[src/rtl/tcdm_mux_pkg.sv]
// rtl/tcdm_mux_pkg.sv - shared types and sizing helpers for the credit-limited TCDM mux
package tcdm_mux_pkg;

    typedef enum logic {
        ARB_RR,
        ARB_FIXED
    } arb_mode_e;

    // Bits needed to index n values; never narrower than one bit.
    function automatic int idx_width(input int n);
        return (n > 1) ? $clog2(n) : 1;
    endfunction

endpackage

[src/rtl/tcdm_lock_arb.sv]
// rtl/tcdm_lock_arb.sv - round-robin / fixed-priority arbiter that holds its grant until accepted
module tcdm_lock_arb
    import tcdm_mux_pkg::*;
#(
    parameter int        NrPorts = 2,
    parameter arb_mode_e ArbMode = ARB_RR,
    localparam int       SelW    = idx_width(NrPorts)
) (
    input  logic               clk_i,
    input  logic               rst_i,
    input  logic [NrPorts-1:0] eligible,
    input  logic               ready,
    output logic [SelW-1:0]    sel,
    output logic               valid
);

    logic [SelW-1:0] rr_ptr;
    logic [SelW-1:0] lock_sel;
    logic            locked;
    logic [SelW-1:0] pick;
    logic            pick_valid;
    int              idx;

    always_comb begin
        pick       = '0;
        pick_valid = 1'b0;
        idx        = 0;
        for (int k = 0; k < NrPorts; k++) begin
            idx = (ArbMode == ARB_RR) ? int'(rr_ptr) + k : k;
            if (idx >= NrPorts) begin
                idx = idx - NrPorts;
            end
            if (!pick_valid && eligible[idx]) begin
                pick       = SelW'(idx);
                pick_valid = 1'b1;
            end
        end
    end

    // A stalled grant stays put; it is only released if its requester stops being eligible.
    always_comb begin
        if (locked && eligible[lock_sel]) begin
            sel   = lock_sel;
            valid = 1'b1;
        end else begin
            sel   = pick;
            valid = pick_valid;
        end
    end

    always_ff @(posedge clk_i) begin
        if (rst_i) begin
            rr_ptr   <= '0;
            lock_sel <= '0;
            locked   <= 1'b0;
        end else begin
            locked   <= valid & ~ready;
            lock_sel <= sel;
            if (ArbMode == ARB_RR && valid && ready) begin
                rr_ptr <= (sel == SelW'(NrPorts - 1)) ? '0 : sel + SelW'(1);
            end
        end
    end

endmodule

[src/rtl/tcdm_mux_credit.sv]
// rtl/tcdm_mux_credit.sv - N-to-1 TCDM mux with per-port credits and in-order response steering
module tcdm_mux_credit
    import tcdm_mux_pkg::*;
#(
    parameter int        NrPorts        = 2,
    parameter int        AddrWidth      = 32,
    parameter int        DataWidth      = 32,
    parameter type       user_t         = logic,
    parameter int        RespDepth      = 8,
    parameter int        MaxOutstanding = 4,
    parameter arb_mode_e ArbMode        = ARB_RR,
    localparam int       QWidth         = AddrWidth + 1 + DataWidth + DataWidth / 8 + $bits(user_t),
    localparam int       RspWidth       = DataWidth + 2,
    localparam int       OutWidth       = idx_width(RespDepth + 1)
) (
    input  logic                               clk_i,
    input  logic                               rst_i,
    // request word {q, q_valid}; q is opaque {addr, write, data, strb, user}
    input  logic [NrPorts-1:0][QWidth:0]       slv_req_i,
    // response word {p.data, p_valid, q_ready}
    output logic [NrPorts-1:0][RspWidth-1:0]   slv_rsp_o,
    output logic [QWidth:0]                    mst_req_o,
    input  logic [RspWidth-1:0]                mst_rsp_i,
    output logic [OutWidth-1:0]                outstanding_o,
    output logic                               rsp_err_o
);

    localparam int SelW = idx_width(NrPorts);
    localparam int PtrW = idx_width(RespDepth);
    localparam int CntW = idx_width(MaxOutstanding + 1);

    logic [SelW-1:0]      sel;
    logic [SelW-1:0]      head_sel;
    logic                 arb_valid;
    logic                 q_valid;
    logic                 q_ready;
    logic                 p_valid;
    logic                 push;
    logic                 pop;
    logic                 full;
    logic                 empty;
    logic [DataWidth-1:0] rsp_data;
    logic [NrPorts-1:0]   eligible;
    logic [NrPorts-1:0]   cnt_inc;
    logic [NrPorts-1:0]   cnt_dec;
    logic [CntW-1:0]      cnt [NrPorts];
    logic [SelW-1:0]      idx_fifo [RespDepth];
    logic [PtrW-1:0]      head;
    logic [PtrW-1:0]      tail;
    logic [OutWidth-1:0]  occ;
    logic                 err;

    function automatic logic [PtrW-1:0] next_ptr(input logic [PtrW-1:0] p);
        return (p == PtrW'(RespDepth - 1)) ? '0 : p + PtrW'(1);
    endfunction

    assign q_ready  = mst_rsp_i[0];
    assign p_valid  = mst_rsp_i[1];
    assign rsp_data = mst_rsp_i[RspWidth-1:2];
    assign full     = (occ == OutWidth'(RespDepth));
    assign empty    = (occ == '0);

    always_comb begin
        eligible = '0;
        for (int i = 0; i < NrPorts; i++) begin
            eligible[i] = slv_req_i[i][0] & (cnt[i] < CntW'(MaxOutstanding)) & ~full;
        end
    end

    tcdm_lock_arb #(
        .NrPorts (NrPorts),
        .ArbMode (ArbMode)
    ) u_arb (
        .clk_i    (clk_i),
        .rst_i    (rst_i),
        .eligible (eligible),
        .ready    (q_ready),
        .sel      (sel),
        .valid    (arb_valid)
    );

    assign q_valid   = arb_valid & ~rst_i;
    assign push      = q_valid & q_ready;
    assign head_sel  = idx_fifo[head];
    assign pop       = p_valid & ~empty & ~rst_i;
    assign mst_req_o = {slv_req_i[sel][QWidth:1], q_valid};

    // q_ready is only shown to the granted port while it is actually being offered.
    always_comb begin
        cnt_inc = '0;
        cnt_dec = '0;
        for (int i = 0; i < NrPorts; i++) begin
            cnt_inc[i]   = push && (sel == SelW'(i));
            cnt_dec[i]   = pop && (head_sel == SelW'(i));
            slv_rsp_o[i] = {rsp_data, cnt_dec[i], cnt_inc[i]};
        end
    end

    always_ff @(posedge clk_i) begin
        if (push) begin
            idx_fifo[tail] <= sel;
        end
    end

    always_ff @(posedge clk_i) begin
        if (rst_i) begin
            head <= '0;
            tail <= '0;
            occ  <= '0;
            err  <= 1'b0;
            for (int i = 0; i < NrPorts; i++) begin
                cnt[i] <= '0;
            end
        end else begin
            if (push) begin
                tail <= next_ptr(tail);
            end
            if (pop) begin
                head <= next_ptr(head);
            end
            case ({push, pop})
                2'b10:   occ <= occ + OutWidth'(1);
                2'b01:   occ <= occ - OutWidth'(1);
                default: occ <= occ;
            endcase
            for (int i = 0; i < NrPorts; i++) begin
                if (cnt_inc[i] && !cnt_dec[i]) begin
                    cnt[i] <= cnt[i] + CntW'(1);
                end else if (cnt_dec[i] && !cnt_inc[i]) begin
                    cnt[i] <= cnt[i] - CntW'(1);
                end
            end
            if (p_valid && empty) begin
                err <= 1'b1;
            end
        end
    end

    assign outstanding_o = occ;
    assign rsp_err_o     = err;

    for (genvar g = 0; g < NrPorts; g++) begin : g_cnt_chk
        a_cnt_ovf: assert property (@(posedge clk_i) disable iff (rst_i)
            (cnt_inc[g] && !cnt_dec[g]) |-> (cnt[g] < CntW'(MaxOutstanding)));
        a_cnt_unf: assert property (@(posedge clk_i) disable iff (rst_i)
            (cnt_dec[g] && !cnt_inc[g]) |-> (cnt[g] != '0));
    end

    a_occ_range: assert property (@(posedge clk_i) disable iff (rst_i)
        occ <= OutWidth'(RespDepth));

endmodule

[config.mk]
export PLATFORM = ihp-sg13g2
export DESIGN_NAME = tcdm_mux_credit
export DESIGN_NICKNAME = d
export VERILOG_FILES = /design/src/rtl/tcdm_mux_pkg.sv /design/src/rtl/tcdm_lock_arb.sv /design/src/rtl/tcdm_mux_credit.sv
export SDC_FILE = /design/constraint.sdc
export NUM_CORES = 1
export LEC_CHECK = 0
export ABC_AREA = 1
export BUFFER_PORTS_ARGS = -buffer_cell sg13g2_buf_2
export CORE_ASPECT_RATIO = 1.4
export CORE_MARGIN = 25
export CORE_UTILIZATION = 35
export CTS_BUF_LIST = sg13g2_buf_4 sg13g2_buf_8
export DETAILED_ROUTE_END_ITERATION = 6
export HOLD_SLACK_MARGIN = 0.08
export PLACE_DENSITY = 0.79
export SETUP_SLACK_MARGIN = 0.4
export SLEW_MARGIN = 0
export SYNTH_ARGS = -nofsm -noshare
export SYNTH_HDL_FRONTEND = slang
export SYNTH_HIERARCHICAL = 1
export SYNTH_SLANG_ARGS = --single-unit
[constraint.sdc]
create_clock -name clk_i -period 1.4 [get_ports clk_i]
set_input_delay 0.07 -clock clk_i [delete_from_list [all_inputs] [get_ports clk_i]]
set_output_delay 0.07 -clock clk_i [all_outputs]
set_load 0.005 [all_outputs]
==> results of run 1 <==
[metal layers]
metal   vias to the layer above  global-route usage, %  share of wire, %
Metal5                        -                      0                 0
Metal4                        0                  0.367               3.9
Metal3                      120                   12.6                39
Metal2                     1544                   24.2                57
Metal1                     1669                      -                 -
[cell usage in the layout, fill, tap and decap left out]
cell type      netlist  layout
inv_8                0       1
dfrbpq_1            31      27
dlygate4sd3_1        0       3
nand2_2              3      11
buf_8                0      15
nand3_1             16      16
nand2_1             37      29
inv_4                2       5
nand4_1              2       2
nor2_1              29      15
nor2_2               3      17
inv_1               28      27
buf_16               0      10
nor3_2               2      12
and2_1               1       1
buf_2                0     236
tiehi                2      31
a21oi_1             10       6
nand2b_1             6       6
buf_4                0      11
xnor2_1              3       3
xor2_1               1       1
nor4_2               0       1
nand2b_2             1       1
nor2b_1              4       3
nor3_1              13       3
nor2b_2              6       7
dfrbpq_2             0       4
a21oi_2              0       4
buf_1               74      36
mux2_1              71      71
inv_2                7      11
o21ai_1             14      14
[cells by family after synthesis]
| logic type | share of synthesized area, % |
|---|---|
| other | 0.295 |
| flip-flops | 30.9 |
| AND/OR/NAND/NOR | 21.6 |
| XOR/XNOR | 1.18 |
| buffers and inverters | 15.5 |
| AO/OA/AOI/OAI | 4.42 |
| multiplexers | 26.2 |
[worst paths after layout]
check / start / to / cells past startpoint
min: mst_rsp_i[0] / u_arb/rr_ptr$_SDFFE_PP0P_ / 4
min reg2reg: rsp_err_o$_SDFFE_PP0P_ / rsp_err_o$_SDFFE_PP0P_ / 2
max reg2reg: outstanding_o[1]$_SDFFE_PP0P_ / cnt[0][2]$_SDFFCE_PN0P_ / 15
max: outstanding_o[3]$_SDFFE_PP0P_ / mst_req_o[17] / 12
[tightest hold or removal path: cells and delay by family]
kind	cells	cell delay, ns
and+or+nand+nor	2	0.08
buffers and inverters	2	0.12
[report_power, final]
group | switching (mW) | total, mW | internal [mW]
clock | 0.228 | 0.478 | 0.250
sequential | 0.0465 | 1.36 | 1.31
combinational | 0.552 | 1.40 | 0.849
[cell type report]
class | count | share of cell area, %
clock buffers | 9 | 1.58
clock inverters | 7 | 0.460
inverters | 37 | 3.15
multi-input cells | 223 | 34.0
flip-flops and latches | 31 | 18.4
tie cells | 31 | 2.72
repair buffers | 302 | 39.7
[flip-flops by register name, indices dropped and copies added, names as in the netlist, named ones only]
signal	count
idx_fifo	8
cnt	6
outstanding_o	4
head	3
tail	3
rsp_err_o	1
u_arb/lock_sel	1
u_arb/locked	1
u_arb/rr_ptr	1
[metrics by stage]
stage	instances	utilization (%)	hold WS (ns)	power, mW
floorplan	396	-	0.128	2.02
global placement	572	51.8	0.140	2.39
detailed placement	572	51.8	0.140	2.42
CTS	626	58.0	0.105	3.07
global route	640	61.3	0.115	3.41
finish	640	61.3	0.115	3.24
[what timing repair did]
action / 4_1_cts / 5_1_grt
pin swaps: 24 / 12
hold endpoints to repair: 5 / 0
gates cloned: 0 / 0
setup endpoints to repair: 102 / 104
hold buffers: 3 / 0
resized for setup: 53 / 37
setup buffers: 35 / 14
==> out/metrics.csv, run 1 <==
metric,value,unit
Placement Setup Slack,-0.0630,ns
max-slew violations,0,
CP Launch Type,flop,
post-route cell area,8280,um2
cell taking the most area after synthesis,dfrbpq_1,
Metal2 wire length,11600,um
layout cell share with drive strength beyond 1,54.1,%
clock slew at reported path FFs,0.04,ns
endpoint type of the worst setup path,primary output,
Nets,813,
clock period minus worst slack,1.52,ns
setup TNS,-5.99,ns
Multi-input gate area,2820,um2
Avg WL per Cell,31.9,um
clock skew,0.00826,ns
Final GP Congestion,0.631,
global route overflow,0,
Slew headroom,90.6,%
routed wl Metal4,792,um
number of global-route vias before repair,3267,
status,finished with violations,
"Critical Path, Cell by Cell",inv_4 > nor4_2 > buf_1 > nor3_2 > buf_1 > inv_2 > nor2_2 > buf_8 > buf_16 > buf_16 > mux2_1 > buf_2,
CTS tree,built,
# setup viols final,79,
Worst path slowest cell,dfrbpq_2,
number of synthesized register bits,31,
Routed WL,20400,um
most frequent cells after synthesis,"74 x buf_1, 71 x mux2_1, 37 x nand2_1",
dpl cell area,7010,um2
Hold Fails Final Rpt,0,
fmax,659,MHz
worst hold-check path type,in2reg,
Tap Count,0,
I/O pins,322,
Worst R2R Setup Slack,-0.11,ns
Avg Inst Size Synth,13.4,um2
max-fanout violation count,0,
Final Cycle Share,108,%
first-pass GRT wire length,26800,um
CTS sink cnt,31,
"Largest delay share family, worst path",buffers and inverters,
Root Driver,buf_4,
Die H,190,um
antenna cells,0,
DRC,0,
worst setup margin,-0.118,ns
Yosys cell types,25,
most frequent cell after synthesis,buf_1,
IO Port Bufs,225,
CP Class,reg2out,
gr usage total,8.99,%
Iter 0 DRT Violations,257,
routed via count,3333,
clk buf depth,2,
Worst EP required,1.33,ns
H-Tree Level Count,3,
Worst-Skew Late Latency,0.22,ns
"Seq/Total Area, Yosys",30.9,%
"Largest stage delay, worst path",0.20,ns
peak supply drop,7.46,mV
Initial Utilization,36.4,%
Syn. warnings,4,
Filler cells,682,
Detail Route Metal3 WL,7950,um
data arrival time of the critical path,1.45,ns
area delta synth->final,68.3,%
RSZ-0062 raised after global routing,yes,
power density over the cells,391,nW/um2
Register Area,1530,um2
DP HPWL,16800,um
Die Area,28600,um2
# rows,36,
router iterations before antenna repair,6,
maxcap violations,0,
Die Wd,150,um
cell area after synthesis,4920,um2
initial antenna violation count,0,
largest cells by area after synthesis,"dfrbpq_1 31%, mux2_1 26%, buf_1 11%, nand2_1 5.5%, nor2_1 4.3%",
Via density,5.21,
failing checks,setup timing,
pin count of the biggest net entering global routing,9,
core area,13500,um2
main flop type after synthesis,dfrbpq_1,
TritonCTS buffer count,9,
top-area cell type share of the netlist area,30.9,%
Detail Route Antenna Nets,0,
Worst Max-Slew Pin Slew,0.235,ns
Cells after Synth,367,
cell leakage power,411,nW
Buffers & Inverters on Critical Path,8,
CP max FO,8,
No activity file was read; power rests on OpenSTA's default activity.
==> run 2, diff against run 1 <==
==> constraint.sdc (replaced) <==
create_clock -name clk_i -period 1.4 [get_ports clk_i]
set_input_delay 0.14 -clock clk_i [delete_from_list [all_inputs] [get_ports clk_i]]
set_output_delay 0.14 -clock clk_i [all_outputs]
set_load 0.005 [all_outputs]
==> out/metrics.csv, run 2 (synthesized netlist as in run 1, its figures left out) <==
metric,value,unit,change
status,finished with violations,,
failing checks,setup timing,,
Worst path slowest cell,dfrbpq_2,,
routed via count,3341,,+0.24%
worst hold-check path type,in2reg,,
setup TNS,-15.36,ns,-9.38 ns
Iter 0 DRT Violations,215,,-16%
cell leakage power,412,nW,+0.26%
antenna cells,0,,unchanged
Die Wd,150,um,unchanged
Worst Min Path Start,mst_rsp_i[1],,
number of global-route vias before repair,3279,,+0.37%
CTS sink cnt,31,,unchanged
area delta synth->final,66.8,%,
"Largest delay share family, worst path",simple AND/OR/NAND/NOR gates,,
CP Launch Type,flop,,
endpoint type of the worst setup path,flop,,
R2R depth,18,,+3
power share of the clock group,15.3,%,+0.5 points
CTS tree,built,,
CP Class,reg2reg,,
IO Port Bufs,225,,unchanged
Root Driver,buf_4,,
Finished Core Util,60.7,%,-0.55 points
layout cell share with drive strength beyond 1,54.5,%,+0.44 points
most frequent cells in the layout,"231 x buf_2, 71 x mux2_1, 35 x buf_1, 31 x tiehi, 27 x inv_1",,
RSZ-0062 raised after global routing,yes,,
# setup viols final,92,,+16%
clock slew at reported path FFs,0.04,ns,about the same
Initial Utilization,36.4,%,unchanged
gr usage total,9.00,%,+0.014 points
Detail Route Metal3 WL,8120,um,+2.1%
data arrival time of the critical path,1.76,ns,+0.31 ns
total internal power,2.39,mW,-1.0%
# rows,36,,unchanged
Register Area,1530,um2,+0.12%
clk buf depth,2,,unchanged
Flop pwr share,42.2,%,+0.2 points
Via density,5.28,,+1.3%
Worst R2R Setup Slack,-0.25,ns,-0.14 ns
core area,13500,um2,unchanged
"Critical Path, Cell by Cell",inv_2 > nor4_2 > buf_1 > nor3_2 > buf_1 > nor2_2 > inv_1 > nor2b_2 > nand2_2 > inv_2 > nor2_2 > inv_2 > buf_4 > buf_8 > a21oi_2 > nand3_1 > nand2_1 > nor2_1,,
Worst Hold Path EP,rsp_err_o$_SDFFE_PP0P_,,
Multi-input gate area,2820,um2,+0.13%
peak supply drop,7.01,mV,-6.0%
CP max FO,5,,-3
Slew headroom,92.0,%,+1.4 points
router iterations before antenna repair,4,,-2
max-fanout violation count,0,,unchanged
max-slew violations,0,,unchanged
H-Tree Level Count,3,,unchanged
hold_ws,0.121,ns,+0.00577 ns
"Largest stage delay, worst path",0.19,ns,about the same
Largest register FFs,8,,unchanged
power density over the cells,392,nW/um2,+0.24%
Routed WL,20300,um,-0.66%
maxcap violations,0,,unchanged
hold path depth,3,,-1
Final Cycle Share,118,%,+9.6 points
pin count of the biggest net entering global routing,9,,unchanged
"most common cell after layout, fill and taps aside",buf_2,,
Metal2 wire length,11100,um,-4.6%
clock skew,0.0129,ns,+0.00469 ns
I/O pins,322,,unchanged
Layout Cells excl Fill,633,,-1.1%
Die H,190,um,unchanged
sw power,0.829,mW,+0.35%
Nets,806,,-0.86%
global route overflow,0,,unchanged
worst setup margin,-0.252,ns,-0.134 ns
DRC,0,,unchanged
DP Cell Count,576,,+0.70%
Crit Reg-Reg Endpoint,outstanding_o[3]$_SDFFE_PP0P_,,
Worst EP required,1.51,ns,+0.18 ns
Tap Count,0,,unchanged
fmax,605,MHz,-8.1%
Buffers & Inverters on Critical Path,8,,unchanged
initial antenna violation count,0,,unchanged
DP HPWL,17000,um,+1.1%
"most used cell, CP",inv_2,,
r2r startpoint,outstanding_o[3]$_SDFFE_PP0P_,,
Detail Route Antenna Nets,0,,unchanged
Filler cells,689,,+1.0%
Die Area,28600,um2,unchanged
Hold Fails Final Rpt,0,,unchanged
TritonCTS buffer count,9,,unchanged
Logic pwr share,42.5,%,-0.7 points
Worst Max-Slew Pin Slew,0.201,ns,-0.0342 ns
routed wl Metal4,1030,um,+30%
Avg WL per Cell,32.0,um,+0.44%
clock period minus worst slack,1.65,ns,+0.134 ns
Sw Share,25.8,%,+0.26 points
Largest Register,idx_fifo,,
Final GP Congestion,0.628,,-0.36%
Placement Setup Slack,-0.0326,ns,+0.0304 ns
first-pass GRT wire length,26800,um,+0.13%
Worst-Skew Late Latency,0.23,ns,about the same
-- run 2: power by group through the flow --
stage	registers (mW)	logic, mW	clock network [mW]
after global routing	1.36	1.46	0.547
after CTS	1.35	1.24	0.502
final	1.36	1.37	0.494
after detailed placement	1.37	1.07	0
after floorplan	1.36	0.662	0
after global placement	1.37	1.05	0
-- run 2: layer usage --
layer	up-vias	global-route usage [%]	part of all wire, %
Metal1	1654	-	-
Metal2	1533	23.9	55
Metal3	154	13.0	40
Metal4	0	0.271	5.1
Metal5	-	0	0
-- run 2: final cells by class --
| cell class | count | area share (%) |
|---|---|---|
| clock buffer | 9 | 1.59 |
| clock inverter | 7 | 0.464 |
| inverter | 37 | 3.18 |
| multi-input combinational | 223 | 34.3 |
| sequential | 31 | 18.6 |
| tie | 31 | 2.74 |
| timing repair buffer | 295 | 39.1 |
-- run 2: timing repair --
action                                  in CTS  in global routing
setup buffers                               24                 16
pin swaps                                   22                 15
hold buffers                                 1                  0
endpoints found under the setup margin     102                104
hold endpoints to repair                     1                  0
gates resized for setup                     48                 32
-- run 2: per-stage QoR --
step | instance area (um2) | total power [mW]
2_1_floorplan | 5420 | 2.02
3_3_place_gp | 7070 | 2.42
3_5_place_dp | 7070 | 2.44
4_1_cts | 7840 | 3.10
5_1_grt | 8210 | 3.37
6_report | 8210 | 3.22
-- run 2: worst register-to-register path: stages (launching register included) --
cell and delay (ns):
dfrbpq_2 0.19, inv_2 0.03, nor4_2 0.19, buf_1 0.12
nor3_2 0.05, buf_1 0.08, nor2_2 0.06, inv_1 0.04
nor2b_2 0.08, nand2_2 0.07, inv_2 0.05, nor2_2 0.10
inv_2 0.06, buf_4 0.08, buf_8 0.07, a21oi_2 0.08
nand3_1 0.09, nand2_1 0.05, nor2_1 0.04
-- run 2: worst max-delay path by stage --
stage,to,cells after the start,slack (ns),start
6_report,outstanding_o[3]$_SDFFE_PP0P_,18,-0.25,outstanding_o[3]$_SDFFE_PP0P_
5_1_grt,outstanding_o[3]$_SDFFE_PP0P_,18,-0.37,outstanding_o[3]$_SDFFE_PP0P_
4_1_cts,mst_req_o[43],10,-0.16,outstanding_o[1]$_SDFFE_PP0P_
3_5_place_dp,cnt[0][2]$_SDFFCE_PN0P_,15,-0.03,outstanding_o[3]$_SDFFE_PP0P_
3_3_place_gp,mst_req_o[36],10,0.03,outstanding_o[3]$_SDFFE_PP0P_
2_1_floorplan,cnt[0][2]$_SDFFCE_PN0P_,15,0.05,outstanding_o[3]$_SDFFE_PP0P_
==> run 3, diff against run 2 <==
- BUFFER_PORTS_ARGS: -buffer_cell sg13g2_buf_2 -> -buffer_cell sg13g2_buf_4
==> out/metrics.csv, run 3 (synthesized netlist as in run 1, its figures left out) <==
metric,value,unit,change
max-slew violations,0,,unchanged
initial antenna violation count,0,,unchanged
core area,13500,um2,unchanged
antenna cells,0,,unchanged
routed wl Metal4,565,um,-45%
I/O pins,322,,unchanged
power density over the cells,360,nW/um2,-8.1%
Routed WL,21500,um,+5.9%
Nets,821,,+1.9%
H-Tree Level Count,3,,unchanged
"most common cell after layout, fill and taps aside",buf_4,,
"Largest stage delay, worst path",0.19,ns,about the same
number of global-route vias before repair,3371,,+2.8%
Final GP Congestion,0.630,,+0.29%
post-route cell area,9400,um2,+14%
peak supply drop,8.28,mV,+18%
CP max FO,8,,+3
TritonCTS buffer count,9,,unchanged
data arrival time of the critical path,1.45,ns,-0.31 ns
worst hold-check path type,in2reg,,
clock period minus worst slack,1.59,ns,-0.0642 ns
status,finished with violations,,
Detail Route Antenna Nets,0,,unchanged
IO Port Bufs,225,,unchanged
"Largest delay share family, worst path",buffers and inverters,,
Root Driver,buf_4,,
# setup viols final,93,,+1.1%
fmax,630,MHz,+4.0%
CTS sink cnt,31,,unchanged
maxcap violations,0,,unchanged
Detail Route Metal3 WL,8160,um,+0.52%
clk buf depth,2,,unchanged
CTS tree,built,,
worst setup margin,-0.188,ns,+0.0642 ns
Tap Count,0,,unchanged
CP Launch Type,flop,,
max-fanout violation count,0,,unchanged
global route overflow,0,,unchanged
area delta synth->final,91.0,%,
Worst EP required,1.26,ns,-0.25 ns
Worst path slowest cell,dfrbpq_2,,
clock skew,0.00751,ns,-0.00544 ns
CP Class,reg2out,,
most frequent cells in the layout,"231 x buf_4, 71 x mux2_1, 43 x buf_1, 31 x tiehi, 27 x nand2_1",,
Iter 0 DRT Violations,230,,+7.0%
Filler cells,619,,-10%
Finished Core Util,69.5,%,+8.8 points
cell leakage power,365,nW,-12%
dpl cell area,8400,um2,+19%
clock slew at reported path FFs,0.04,ns,about the same
Slew headroom,91.5,%,-0.49 points
endpoint type of the worst setup path,primary output,,
Largest Register,idx_fifo,,
"Critical Path, Cell by Cell",inv_2 > nor4_2 > buf_1 > nor3_2 > nand2_1 > nor2b_2 > nor2_2 > buf_8 > buf_1 > buf_8 > mux2_1 > buf_4,,
Worst-Skew Late Latency,0.22,ns,about the same
Initial Utilization,36.4,%,unchanged
first-pass GRT wire length,29100,um,+8.5%
pin count of the biggest net entering global routing,9,,unchanged
layout cell share with drive strength beyond 1,54.3,%,-0.25 points
failing checks,setup timing,,
routed via count,3274,,-2.0%
Largest register FFs,8,,unchanged
Die H,190,um,unchanged
DP HPWL,18500,um,+9.0%
RSZ-0062 raised after global routing,yes,,
Hold Fails Final Rpt,0,,unchanged
gr usage total,9.87,%,+0.87 points
Via density,5.06,,-4.1%
Avg WL per Cell,33.2,um,+3.7%
Final Cycle Share,113,%,-4.6 points
# rows,36,,unchanged
Metal2 wire length,12700,um,+15%
router iterations before antenna repair,4,,unchanged
Die Wd,150,um,unchanged
Worst Max-Slew Pin Slew,0.213,ns,+0.0122 ns
Buffers & Inverters on Critical Path,6,,-2
DRC,0,,unchanged
Die Area,28600,um2,unchanged
run 3: worst paths after layout:
kind                                                    start                     end  slack, ns  depth (start not counted)
worst min-delay path                                    rst_i  rsp_err_o$_SDFFE_PP0P_       0.10                          2
worst max-delay path            outstanding_o[3]$_SDFFE_PP0P_           mst_req_o[20]      -0.19                         12
worst max register to register  outstanding_o[3]$_SDFFE_PP0P_     cnt[1][2]$_DFFE_PP_      -0.17                         18
worst min register to register         rsp_err_o$_SDFFE_PP0P_  rsp_err_o$_SDFFE_PP0P_       0.29                          2
run 3: layout make-up:
class                           count  area [um2]  area share [%]
Multi-Input combinational cell    223        2820            30.0
Inverter                           37         250            2.66
Tie cell                           31         225            2.39
Timing Repair Buffer              310        4410            47.0
Sequential cell                    31        1530            16.3
Clock buffer                        9         131            1.39
Clock inverter                      6        32.7           0.347
run 3: per-stage QoR:
stage / setup slack [ns] / hold slack [ns] / total power [mW] / cells / TNS [ns]
after floorplan: 0.0453 / 0.198 / 2.02 / 396 / 0
after global placement: -0.0120 / 0.276 / 2.63 / 595 / -0.0120
after detailed placement: -0.0468 / 0.280 / 2.66 / 595 / -0.296
after CTS: -0.127 / 0.0850 / 3.30 / 629 / -7.72
after global routing: -0.300 / 0.0854 / 3.56 / 647 / -24.14
final: -0.188 / 0.104 / 3.39 / 647 / -13.99
run 3: power breakdown:
part / internal, mW / total [mW] / switching [mW]
Clock: 0.248 / 0.477 / 0.229
Combinational: 1.00 / 1.55 / 0.553
Sequential: 1.31 / 1.36 / 0.0433
run 3: what timing repair did:
item,4_1_cts,5_1_grt
setup endpoints to repair,102,104
endpoints found under the hold margin,1,0
resized for setup,49,35
setup buffers,18,18
pin swaps,13,20
hold buffers,1,0
run 3: layer usage:
metal   vias up  part of all wire (%)  global-route usage, %
Metal3      109                    38                   13.5
Metal1     1688                     -                      -
Metal2     1477                    59                   27.1
Metal4        0                   2.6                  0.271
Metal5        -                     0                      0
